$ cat config.mk
export PLATFORM = asap7
export DESIGN_NAME = time_counter
export DESIGN_NICKNAME = d
export VERILOG_FILES = /design/src/rtl/time_counter.sv
export SDC_FILE = /design/constraint.sdc
export NUM_CORES = 1
export LEC_CHECK = 0
export ABC_AREA = 1
export BUFFER_PORTS_ARGS = -buffer_cell BUFx2_ASAP7_75t_R
export CORE_MARGIN = 2.5
export CORE_UTILIZATION = 30
export CORNER = BC
export CTS_CLUSTER_SIZE = 10
export DETAILED_ROUTE_END_ITERATION = 16
export PLACE_DENSITY_LB_ADDON = 0.05
export SYNTH_ARGS = -nofsm -noshare
export SYNTH_HDL_FRONTEND = slang
export SYNTH_SLANG_ARGS = --single-unit
$ cat constraint.sdc
# times in ps, capacitances in fF
create_clock -name clk -period 388 [get_ports clk]
set_input_delay 38.8 -clock clk [delete_from_list [all_inputs] [get_ports clk]]
set_output_delay 38.8 -clock clk [all_outputs]
set_load 1 [all_outputs]
$ cat src/rtl/time_counter.sv
// ----------------------------------------------------------------------------
// time_counter
//
// Timekeeping datapath for the digital clock. Holds hour, minute and second
// as packed BCD and advances each field on single-cycle enable strobes.
// Seconds and minutes emit registered one-cycle wrap carries (sbit, mbit);
// chaining between fields is done externally by the control block.
//
// Build option:
//   TIME_COUNTER_12H_EN  defined   -> 12-hour hours (12,01..11), pm flag
//                        undefined -> 24-hour hours (00..23), pm tied to 0
//
// Ports:
//   clk     in   system clock, rising edge
//   reset   in   asynchronous active-low reset
//   clr     in   synchronous clear of all fields; overrides the strobes
//   tick_s  in   advance seconds
//   inc_m   in   advance minutes
//   inc_h   in   advance hours
//   hour    out  [7:0] packed BCD hour
//   minute  out  [7:0] packed BCD minute 00..59
//   second  out  [7:0] packed BCD second 00..59
//   sbit    out  one-cycle pulse when seconds wrap 59->00
//   mbit    out  one-cycle pulse when minutes wrap 59->00
//   pm      out  afternoon flag (12-hour build only)
// ----------------------------------------------------------------------------
module time_counter (
    input  logic       clk,
    input  logic       reset,
    input  logic       clr,
    input  logic       tick_s,
    input  logic       inc_m,
    input  logic       inc_h,
    output logic [7:0] hour,
    output logic [7:0] minute,
    output logic [7:0] second,
    output logic       sbit,
    output logic       mbit,
    output logic       pm
);

`ifdef TIME_COUNTER_12H_EN
    localparam logic [7:0] HOUR_RST = 8'h12;
`else
    localparam logic [7:0] HOUR_RST = 8'h00;
`endif

    function automatic logic [7:0] bcd_inc(input logic [7:0] v);
        if (v[3:0] == 4'd9)
            return {v[7:4] + 4'd1, 4'd0};
        else
            return {v[7:4], v[3:0] + 4'd1};
    endfunction

    // Seconds and carry; sbit is registered so it lines up with 00 on the output.
    always_ff @(posedge clk or negedge reset) begin
        if (!reset) begin
            second <= '0;
            sbit   <= 1'b0;
        end else if (clr) begin
            second <= '0;
            sbit   <= 1'b0;
        end else begin
            sbit <= 1'b0;
            if (tick_s) begin
                if (second == 8'h59) begin
                    second <= '0;
                    sbit   <= 1'b1;
                end else begin
                    second <= bcd_inc(second);
                end
            end
        end
    end

    // Minutes and carry.
    always_ff @(posedge clk or negedge reset) begin
        if (!reset) begin
            minute <= '0;
            mbit   <= 1'b0;
        end else if (clr) begin
            minute <= '0;
            mbit   <= 1'b0;
        end else begin
            mbit <= 1'b0;
            if (inc_m) begin
                if (minute == 8'h59) begin
                    minute <= '0;
                    mbit   <= 1'b1;
                end else begin
                    minute <= bcd_inc(minute);
                end
            end
        end
    end

`ifdef TIME_COUNTER_12H_EN
    // 12-hour sequence 12,01..11,12; pm flips when 11 advances to 12.
    always_ff @(posedge clk or negedge reset) begin
        if (!reset) begin
            hour <= HOUR_RST;
            pm   <= 1'b0;
        end else if (clr) begin
            hour <= HOUR_RST;
            pm   <= 1'b0;
        end else if (inc_h) begin
            if (hour == 8'h12) begin
                hour <= 8'h01;
            end else begin
                hour <= bcd_inc(hour);
                if (hour == 8'h11)
                    pm <= ~pm;
            end
        end
    end
`else
    always_ff @(posedge clk or negedge reset) begin
        if (!reset) begin
            hour <= HOUR_RST;
        end else if (clr) begin
            hour <= HOUR_RST;
        end else if (inc_h) begin
            if (hour == 8'h23)
                hour <= '0;
            else
                hour <= bcd_inc(hour);
        end
    end

    assign pm = 1'b0;
`endif

endmodule
==> results.md, run 1 <==
* Via count at 1747
* Hold buffer count at cts at 0
* Simple-gate share of the synthesized area at between 20% and 30%
* Setup Skew at about 2.8 ps
* R2R Path Start: hour[4]
* Endpoints failing setup at 0
* Post-synthesis sequential area ratio at between 30 and 40%
* CTS buffer count at 3
* Synthesized area per cell at ~0.13 um2
* Max-Cap Viols at 0
* Outcome: finished clean
* Placeable Area at 77.9 um2
* CTS Sinks at 26
* Tot GR Track Use at 3.13%
* Placed instance count at ~310
* Routed wire per std cell at 1.65 um
* Setup bufs post-CTS at 0
* H-tree lvl count at 1
* Wire length on M4 at 52 um
* Vias in the first global route at approximately 1600
* Top cells by area, synth: DFFASRHQNx1 (40%), NAND2x1 (11%), OAI21x1 (6.6%)
* Final antenna-violating net count at 0
* First-pass GRT wire length at 803 um
* Post-synth top area share at between 30% and 40%
* Clock Latency Late Sink at roughly 38 ps
* Num rows at 32
* Post-synthesis xor/xnor area fraction at ~5.8%
* R2R depth at 6
* Worst Path Required at roughly 420 ps
* Worst setup EP type: flop
* Routed Wire Length at between 500 and 600 um
* Layout area overhead at 20.0%
* IO Port Bufs at 31
* Initial Utilization at 31.8%
* Worst slew margin at between 70 and 80%
* Synthesized area at 24.8 um2
* Worst-Margin Slew at roughly 89 ps
* Post-Syn Instances at 190
* CP Launch Type: flop
* Yosys reg bits at 26
* DIE WIDTH at between 10 and 15 um
* R2r setup slk at 198 ps
* Crit path time final at approximately 190 ps
* Die H at roughly 14 um
* Grt total ovfl at 0
* Compound-cell area share of the yosys netlist at between 15 and 20%
* Wire length on M3 at about 230 um
* Finished Layout Cells at 310
* Maximum clock frequency at roughly 5.3 GHz
* RD Place Congestion at 0.532
* Fill count at around 440
* I/O pins at 33
* Worst Path Arrival at roughly 220 ps
* Critical setup path kind: reg -> reg
* CP Max Fanout at 7
* Setup TNS at 0 ps
* Multi-input gate area at 12.6 um2
* CTS tree: done
* Core Util, Final at about two fifths
* Async S/R FF share, synth at 100%
* Largest net degree at the start of global routing at 27
* DP HPWL at 406 um
* M2 WL at 207 um
* Cts repair resizes at 0
* Period utilization at between 40% and 50%
* Iter 0 DRT Violations at 8
* Peak supply drop at roughly 1600 uV
* Worst setup path end: hour[1]
* Yosys warns at 1
* Largest family of logic cells by synthesized area: simple AND/OR/NAND/NOR gates
* Slew Viols, Final at 0
* Setup crit start: hour[4]
* DRC Markers at 0
* Worst min path class: in -> async
* N_diodes at 0
* RSZ-0062 raised after global routing: false
* DRT Pass-1 Iters at 2
* Reg clk slew, reported paths at about 33 ps
* CTS Buffer Depth at 2
* Share of cells above drive strength 1 at 24.8%
* Adder-Cell Fraction of Synth Area at 0%
* Seq. cell area at around 10 um2
* Leakage power at between 10 and 15 nW
* PwrDens at between 4000 and 5000 mW/mm2
* Top_reg_cell synth: DFFASRHQNx1
* Synth area leader: DFFASRHQNx1
* Distinct cells, synth at 31
* Worst R2R End: hour[1]
* Hold Violations, Final at 0
* DIE AREA at just under 200 um2
* Final nets at ~250
* Root buf cell: BUFx2
* Via/cell ratio at ~5.6
-- worst min path at each step --
stage | endpoint | start | depth (start not counted) | slack, ps
2_1_floorplan | hour[0] | reset | 0 | 22
3_3_place_gp | second[1] | second[1] | 1 | 49
3_5_place_dp | second[1] | second[1] | 1 | 49
4_1_cts | minute[6] | reset | 1 | 9
5_1_grt | minute[6] | reset | 1 | 9
6_report | minute[6] | reset | 1 | 8
-- worst max-delay path, cell delays in order (launching register included) --
cell	delay (ps)
DFFASRHQNx1	68
INVx5	13
NOR2x2	8
NAND2x1	10
OAI21x1	17
AOI21x1	33
AND3x2	29
-- where the power goes --
| group | switching [mW] | internal (mW) |
|---|---|---|
| registers | 0.00462 | 0.0616 |
| clock network | 0.0305 | 0.0107 |
| logic | 0.0205 | 0.0114 |
| total | 0.0556 | 0.0837 |
-- metal layers --
metal  vias up  share of wire [%]  GRT usage (%)
M6           0                  0              0
M7           -                  0              0
M1         683                  -              -
M3          87                 44           5.51
M2         956                 41           7.32
M4          21                 10           1.48
M5           0                4.5           1.02
-- flip-flops by register name, indices dropped and copies added (netlist names) --
name    count
hour        8
minute      8
second      8
mbit        1
sbit        1
-- cell families after synthesis --
kind of cell / Yosys count
xor gates and xnor gates: 9
and+or+nand+nor: 75
buffers and inverters: 40
other: 2
AOI/OAI and AO/OA: 38
DFF: 26
-- metrics by stage --
step           hold slack, ps  area [um2]  setup WS [ps]  power [mW]
5_1_grt                  9.21        29.7            192       0.147
2_1_floorplan            21.9        25.9            209      0.0925
4_1_cts                  9.11        29.7            197       0.142
3_3_place_gp             49.5        29.5            201       0.101
6_report                 8.47        29.7            198       0.139
3_5_place_dp             49.4        29.5            198       0.100
-- synthesized netlist by cell type (2+ instances only) --
library cell / number
AND4x1: 4
INVx5: 2
AND2x2: 6
AO21x1: 13
AOI21x1: 5
DFFASRHQNx1: 26
OAI21x1: 14
INVx1: 33
XOR2x2: 8
NOR3x1: 2
NAND2x1: 30
NAND2x2: 2
INVx2: 2
NOR2x1: 18
OR5x1: 2
AND3x1: 6
OA211x2: 2
OA21x2: 2
-- placed cells by master, fill, tap and decap left out, drive strengths merged --
| cell | count |
|---|---|
| AND2 | 6 |
| AND3 | 7 |
| AND4 | 4 |
| AO21 | 13 |
| AO32 | 1 |
| AOI21 | 5 |
| BUF | 34 |
| DFFASRHQN | 26 |
| INV | 37 |
| NAND2 | 32 |
| NAND3 | 1 |
| NOR2 | 19 |
| NOR3 | 2 |
| OA21 | 2 |
| OA211 | 2 |
| OAI21 | 14 |
| OAI22 | 1 |
| OR3 | 1 |
| OR4 | 1 |
| OR5 | 2 |
| TIEHI | 26 |
| TIELO | 1 |
| XNOR2 | 1 |
| XOR2 | 8 |
-- final cells by class --
cell class,count,share of cell area (%)
multi-input cells,122,42.4
flip-flops and latches,26,33.1
repair buffers,31,7.60
well taps,64,6.27
inverters,37,5.93
tie cells,27,3.97
clock buffers,3,0.735
(Power assumes the default switching activity.)
==> run 2, diff against run 1 <==
Clock period 388 ps to 160 ps, I/O delays scaled along.
==> results.md, run 2 (synthesis gave the netlist of run 1 again) <==
* Crit path time final at 157 ps
* Largest regs: hour: 8 flops, minute: 8 flops, second: 8 flops
* Internal cell power at 0.219 mW
* Leakage power at roughly 17 nW
* Final instance area at 32.4 um2
* Share of cells above drive strength 1 at roughly 34%
* CP Launch Type: flop
* Iter 0 DRT Violations at 12
* Routed Wire Length at about 520 um
* DIE WIDTH at about 14 um
* Fill count at between 400 and 500
* Final antenna-violating net count at 0
* Tot GR Track Use at 3.25%
* Worst path max stage delay at ~53 ps
* PwrDens at around 11000 mW/mm2
* Setup Skew at approximately 3.4 ps
* Worst min path class: in -> reg
* Total power at 0.358 mW
* RSZ-0062 raised after global routing: true
* H-tree lvl count at 1
* Initial Utilization at about a third
* Switching Share at about two fifths
* N_diodes at 0
* Setup crit start: hour[2]
* Worst-Margin Slew at around 67 ps
* Period utilization at slightly below 100%
* CP Max Fanout at 6
* HP Start: inc_m
* Placed instance count at ~330
* Seq. cell area at roughly 9.9 um2
* Most frequent cells in the layout: BUFx2 (39), INVx1 (32), NAND2x1 (29), DFFASRHQNx1 (26), TIEHIx1 (26)
* Worst slew margin at between 70 and 80%
* Via/cell ratio at between 5 and 6
* Outcome: finished clean
* Final nets at between 200 and 300
* NetSw at 0.139 mW
* Die H at 14.1 um
* Setup WS pre-CTS at roughly 2.5 ps
* DIE AREA at roughly 200 um2
* Hold Violations, Final at 0
* Endpoints failing setup at 0
* Clock Latency Late Sink at 37 ps
* Worst Path Arrival at 182 ps
* R2R Path Start: hour[2]
* IO Port Bufs at 31
* Worst setup EP type: flop
* Hold slack at 2.63 ps
* Largest net degree at the start of global routing at 20
* Finished Layout Cells at between 300 and 400
* Slew Viols, Final at 0
* Sequential group share of total power at between 40% and 50%
* Clock power share at around 28%
* Cells along the critical path: AND2x2 > NAND2x2 > OAI21x1 > AOI21x1 > BUFx6f > NAND2x1 > NAND2x1
* CTS buffer count at 3
* Worst path most repeated cell: NAND2x1
* Reg clk slew, reported paths at approximately 33 ps
* Critical setup path kind: reg -> reg
* Multi-input gate area at roughly 13 um2
* Setup TNS at 0 ps
* CTS tree: done
* Placeable Area at slightly below 80 um2
* Commonest non-fill, non-tap cell in the layout: BUFx2
* DP Area at between 30 and 40 um2
* Slowest CP cell: DFFASRHQNx1
* Num rows at 32
* Layout area overhead at 30.8%
* Combinational Power Share at around 28%
* Root buf cell: BUFx2
* Max-Cap Viols at 0
* Grt total ovfl at 0
* First-pass GRT wire length at between 800 and 900 um
* I/O pins at 33
* Vias in the first global route at between 1500 and 2000
* RD Place Congestion at 0.524
* DRC Markers at 0
* DRT Pass-1 Iters at 3
* Worst Path Required at ~190 ps
* CTS Buffer Depth at 2
* Via count at 1772
* Maximum clock frequency at between 6 and 7 GHz
* CTS Sinks at 26
* Peak supply drop at between 3000 and 4000 uV
* Core Util, Final at approximately two fifths
* Routed wire per std cell at between 1.5 and 2 um
* Setup WS post-layout at about 2.7 ps
* DP HPWL at approximately 420 um
==> run 2: cell types whose count changed in the layout (fill, tap and decap cells not counted), sizes merged <==
cell	delta
BUF	+29
==> run 2: worst paths after layout <==
path | to | slack, ps | cells after the start
setup / recovery | hour[6] | 3 | 7
hold / removal | minute[0] | 3 | 3
setup reg to reg | hour[6] | 3 | 7
hold reg to reg | second[2] | 50 | 2
max in group asynchronous | hour[6] | 108 | 4
min in group asynchronous | minute[5] | 5 | 3
==> run 2: per-layer routing <==
metal | GRT usage [%] | vias up | routed length, um
M1 | - | 741 | -
M3 | 6.13 | 51 | 234
M5 | 1.00 | 0 | 25
M2 | 7.32 | 959 | 223
M4 | 1.36 | 21 | 38
M6 | 0 | 0 | 0
M7 | 0 | - | 0
==> run 2: timing repair <==
action	CTS	global route
resized for setup	0	4
hold endpoints to repair	28	0
setup buffers	1	2
pin swaps	2	4
hold buffers	5	0
setup endpoints to repair	4	9
==> run 2: power by group through the flow <==
stage          combinational, mW  clock (mW)  sequential [mW]
5_1_grt                    0.108       0.110            0.157
6_report                   0.101       0.100            0.156
3_5_place_dp              0.0937           0            0.162
2_1_floorplan             0.0602           0            0.164
4_1_cts                   0.0993       0.104            0.156
3_3_place_gp              0.0946           0            0.162
==> run 2: worst max-delay path: cells and delay by family (launching register included) <==
family / cells / cell delay [ps]
DFF: 1 / 53
AOI/OAI and AO/OA: 2 / 24
buffers and inverters: 1 / 17
and+or+nand+nor: 4 / 50
==> run 2: area by class of cell <==
| class | instances | share of cell area (%) |
|---|---|---|
| timing repair buffer | 60 | 14.8 |
| inverter | 37 | 5.49 |
| multi-input combinational | 122 | 39.3 |
| tie | 27 | 3.64 |
| sequential | 26 | 30.4 |
| clock buffer | 3 | 0.675 |
| tap | 64 | 5.76 |
==> run 3, diff against run 2 <==
Settings changed: PLACE_DENSITY set to 0.61, PLACE_DENSITY_LB_ADDON 0.05 to unset.
==> results.md, run 3 (synthesis gave the netlist of run 1 again) <==
* DIE AREA at a little under 200 um2
* Seq. cell area at around 9.9 um2
* Final antenna-violating net count at 0
* Slew Viols, Final at 0
* Critical setup path kind: reg -> reg
* CTS buffer count at 3
* Crit-path leading delay family: flip-flops
* Period utilization at approximately 100%
* IO Port Bufs at 31
* DP HPWL at between 400 and 500 um
* Cells along the critical path: BUFx3 > BUFx3 > XNOR2x2 > NOR3x1 > NAND2x1 > NAND2x1
* Die H at roughly 14 um
* I/O pins at 33
* Maximum clock frequency at about 6.3 GHz
* Worst slew margin at a little over four fifths
* Largest net degree at the start of global routing at 15
* Setup Skew at ~3.8 ps
* First-pass GRT wire length at between 800 and 900 um
* Tot GR Track Use at approximately 3.3%
* Buf/Inv on CP at 2
* Via/cell ratio at 5.33
* Wire length on M4 at 53 um
* RSZ-0062 raised after global routing: true
* Routed Wire Length at 527 um
* Worst Path Arrival at approximately 190 ps
* CTS tree: done
* Largest regs: hour: 8 flops, minute: 8 flops, second: 8 flops
* Combinational Power Share at between 20% and 30%
* RD Place Congestion at 0.536
* H-tree lvl count at 1
* Clock Latency Late Sink at about 38 ps
* Switching Share at a little over a third
* Worst path max stage delay at 57 ps
* Multi-input gate area at 12.8 um2
* M2 WL at 215 um
* Crit path time final at 158 ps
* CTS Buffer Depth at 2
* Worst-Margin Slew at 48.4 ps
* Share of cells above drive strength 1 at between 30% and 40%
* DIE WIDTH at 14.1 um
* Peak supply drop at 4170 uV
* NetSw at approximately 0.14 mW
* N_diodes at 0
* Grt total ovfl at 0
* Clock power share at 33.7%
* Num rows at 32
* Commonest non-fill, non-tap cell in the layout: BUFx2
* Routed wire per std cell at about 1.5 um
* Sequential group share of total power at around 40%
* Via count at 1834
* Leakage power at roughly 18 nW
* Endpoints failing setup at 0
* Worst min path class: in -> reg
* Wire length on M3 at about 240 um
* Initial Utilization at a little under a third
* Placeable Area at just under 80 um2
* Most frequent cells in the layout: BUFx2 (40), INVx1 (32), NAND2x1 (29), DFFASRHQNx1 (26), TIEHIx1 (26)
* Worst setup EP type: flop
* Fill count at between 400 and 500
* Core Util, Final at between 40 and 50%
* Total power at 0.384 mW
* CTS Sinks at 26
* Max-Cap Viols at 0
* Final nets at between 200 and 300
* Layout area overhead at 33.2%
* Internal cell power at 0.244 mW
* PwrDens at about 12000 mW/mm2
* CP Max Fanout at 4
* Slowest CP cell: DFFASRHQNx1
* Outcome: finished clean
* Reg clk slew, reported paths at 32 ps
* Worst Path Required at approximately 190 ps
* Vias in the first global route at 1754
* CP Launch Type: flop
* DRT Pass-1 Iters at 2
* Iter 0 DRT Violations at 28
* DRC Markers at 0
* Hold Violations, Final at 0
* Root buf cell: BUFx2
## run 3: cell count changes in the layout (fill, tap and decap cells not counted), sizes merged
cell  change
BUF       +5
## run 3: path summary, 6_finish.rpt
kind / slack [ps] / cells past startpoint / end / start
max reg2reg: 2 / 6 / hour[5] / hour[4]
min reg2reg: 51 / 2 / second[2] / second[1]
max in group asynchronous: 100 / 5 / second[0] / reset
min in group asynchronous: 12 / 4 / minute[5] / reset
min: 4 / 3 / second[1] / clr
max: 2 / 6 / hour[5] / hour[4]
## run 3: what timing repair did
item,in CTS,in global routing
setup buffers,1,5
gates resized for setup,1,5
pin swaps,2,3
setup endpoints to repair,3,7
hold buffers,6,1
hold endpoints to repair,29,10
## run 3: worst register-to-register path, delay by kind of cell (launching register included)
kind,cells,stage delay (ps)
and+or+nand+nor,3,28
xor gates and xnor gates,1,25
buffers and inverters,2,38
DFF,1,57
## run 3: routing by layer
| metal | part of all wire [%] | GRT usage (%) | up-vias |
|---|---|---|---|
| M1 | - | - | 750 |
| M2 | 41 | 7.49 | 996 |
| M3 | 46 | 5.86 | 69 |
| M4 | 10 | 1.83 | 19 |
| M5 | 3.2 | 0.919 | 0 |
| M6 | 0 | 0 | 0 |
| M7 | 0 | 0 | - |
## run 3: cell type report
class,count,area share (%)
Timing Repair Buffer,64,15.7
Tap cell,64,5.65
Inverter,37,5.39
Multi-Input combinational cell,122,38.7
Clock buffer,4,1.19
Sequential cell,26,29.8
Tie cell,27,3.58
## run 3: through the flow
step                      instance area (um2)  std cells  setup TNS, ps  hold WS [ps]  setup WS (ps)
after floorplan                          25.9        215          -65.4        -0.903          -17.3
after global placement                   31.3        327              0          33.3           6.58
after detailed placement                 31.3        327              0          33.4           3.95
after CTS                                32.3        338              0         0.137          0.731
after global routing                     33.0        344          -13.2          1.92          -3.70
final                                    33.0        344              0          4.31           1.57
## run 3: power groups by stage
stage	Clock [mW]	Combinational, mW	Sequential [mW]
floorplan	0	0.0602	0.164
global placement	0	0.0912	0.162
detailed placement	0	0.0914	0.163
CTS	0.134	0.0953	0.158
global route	0.141	0.103	0.158
finish	0.129	0.0969	0.157
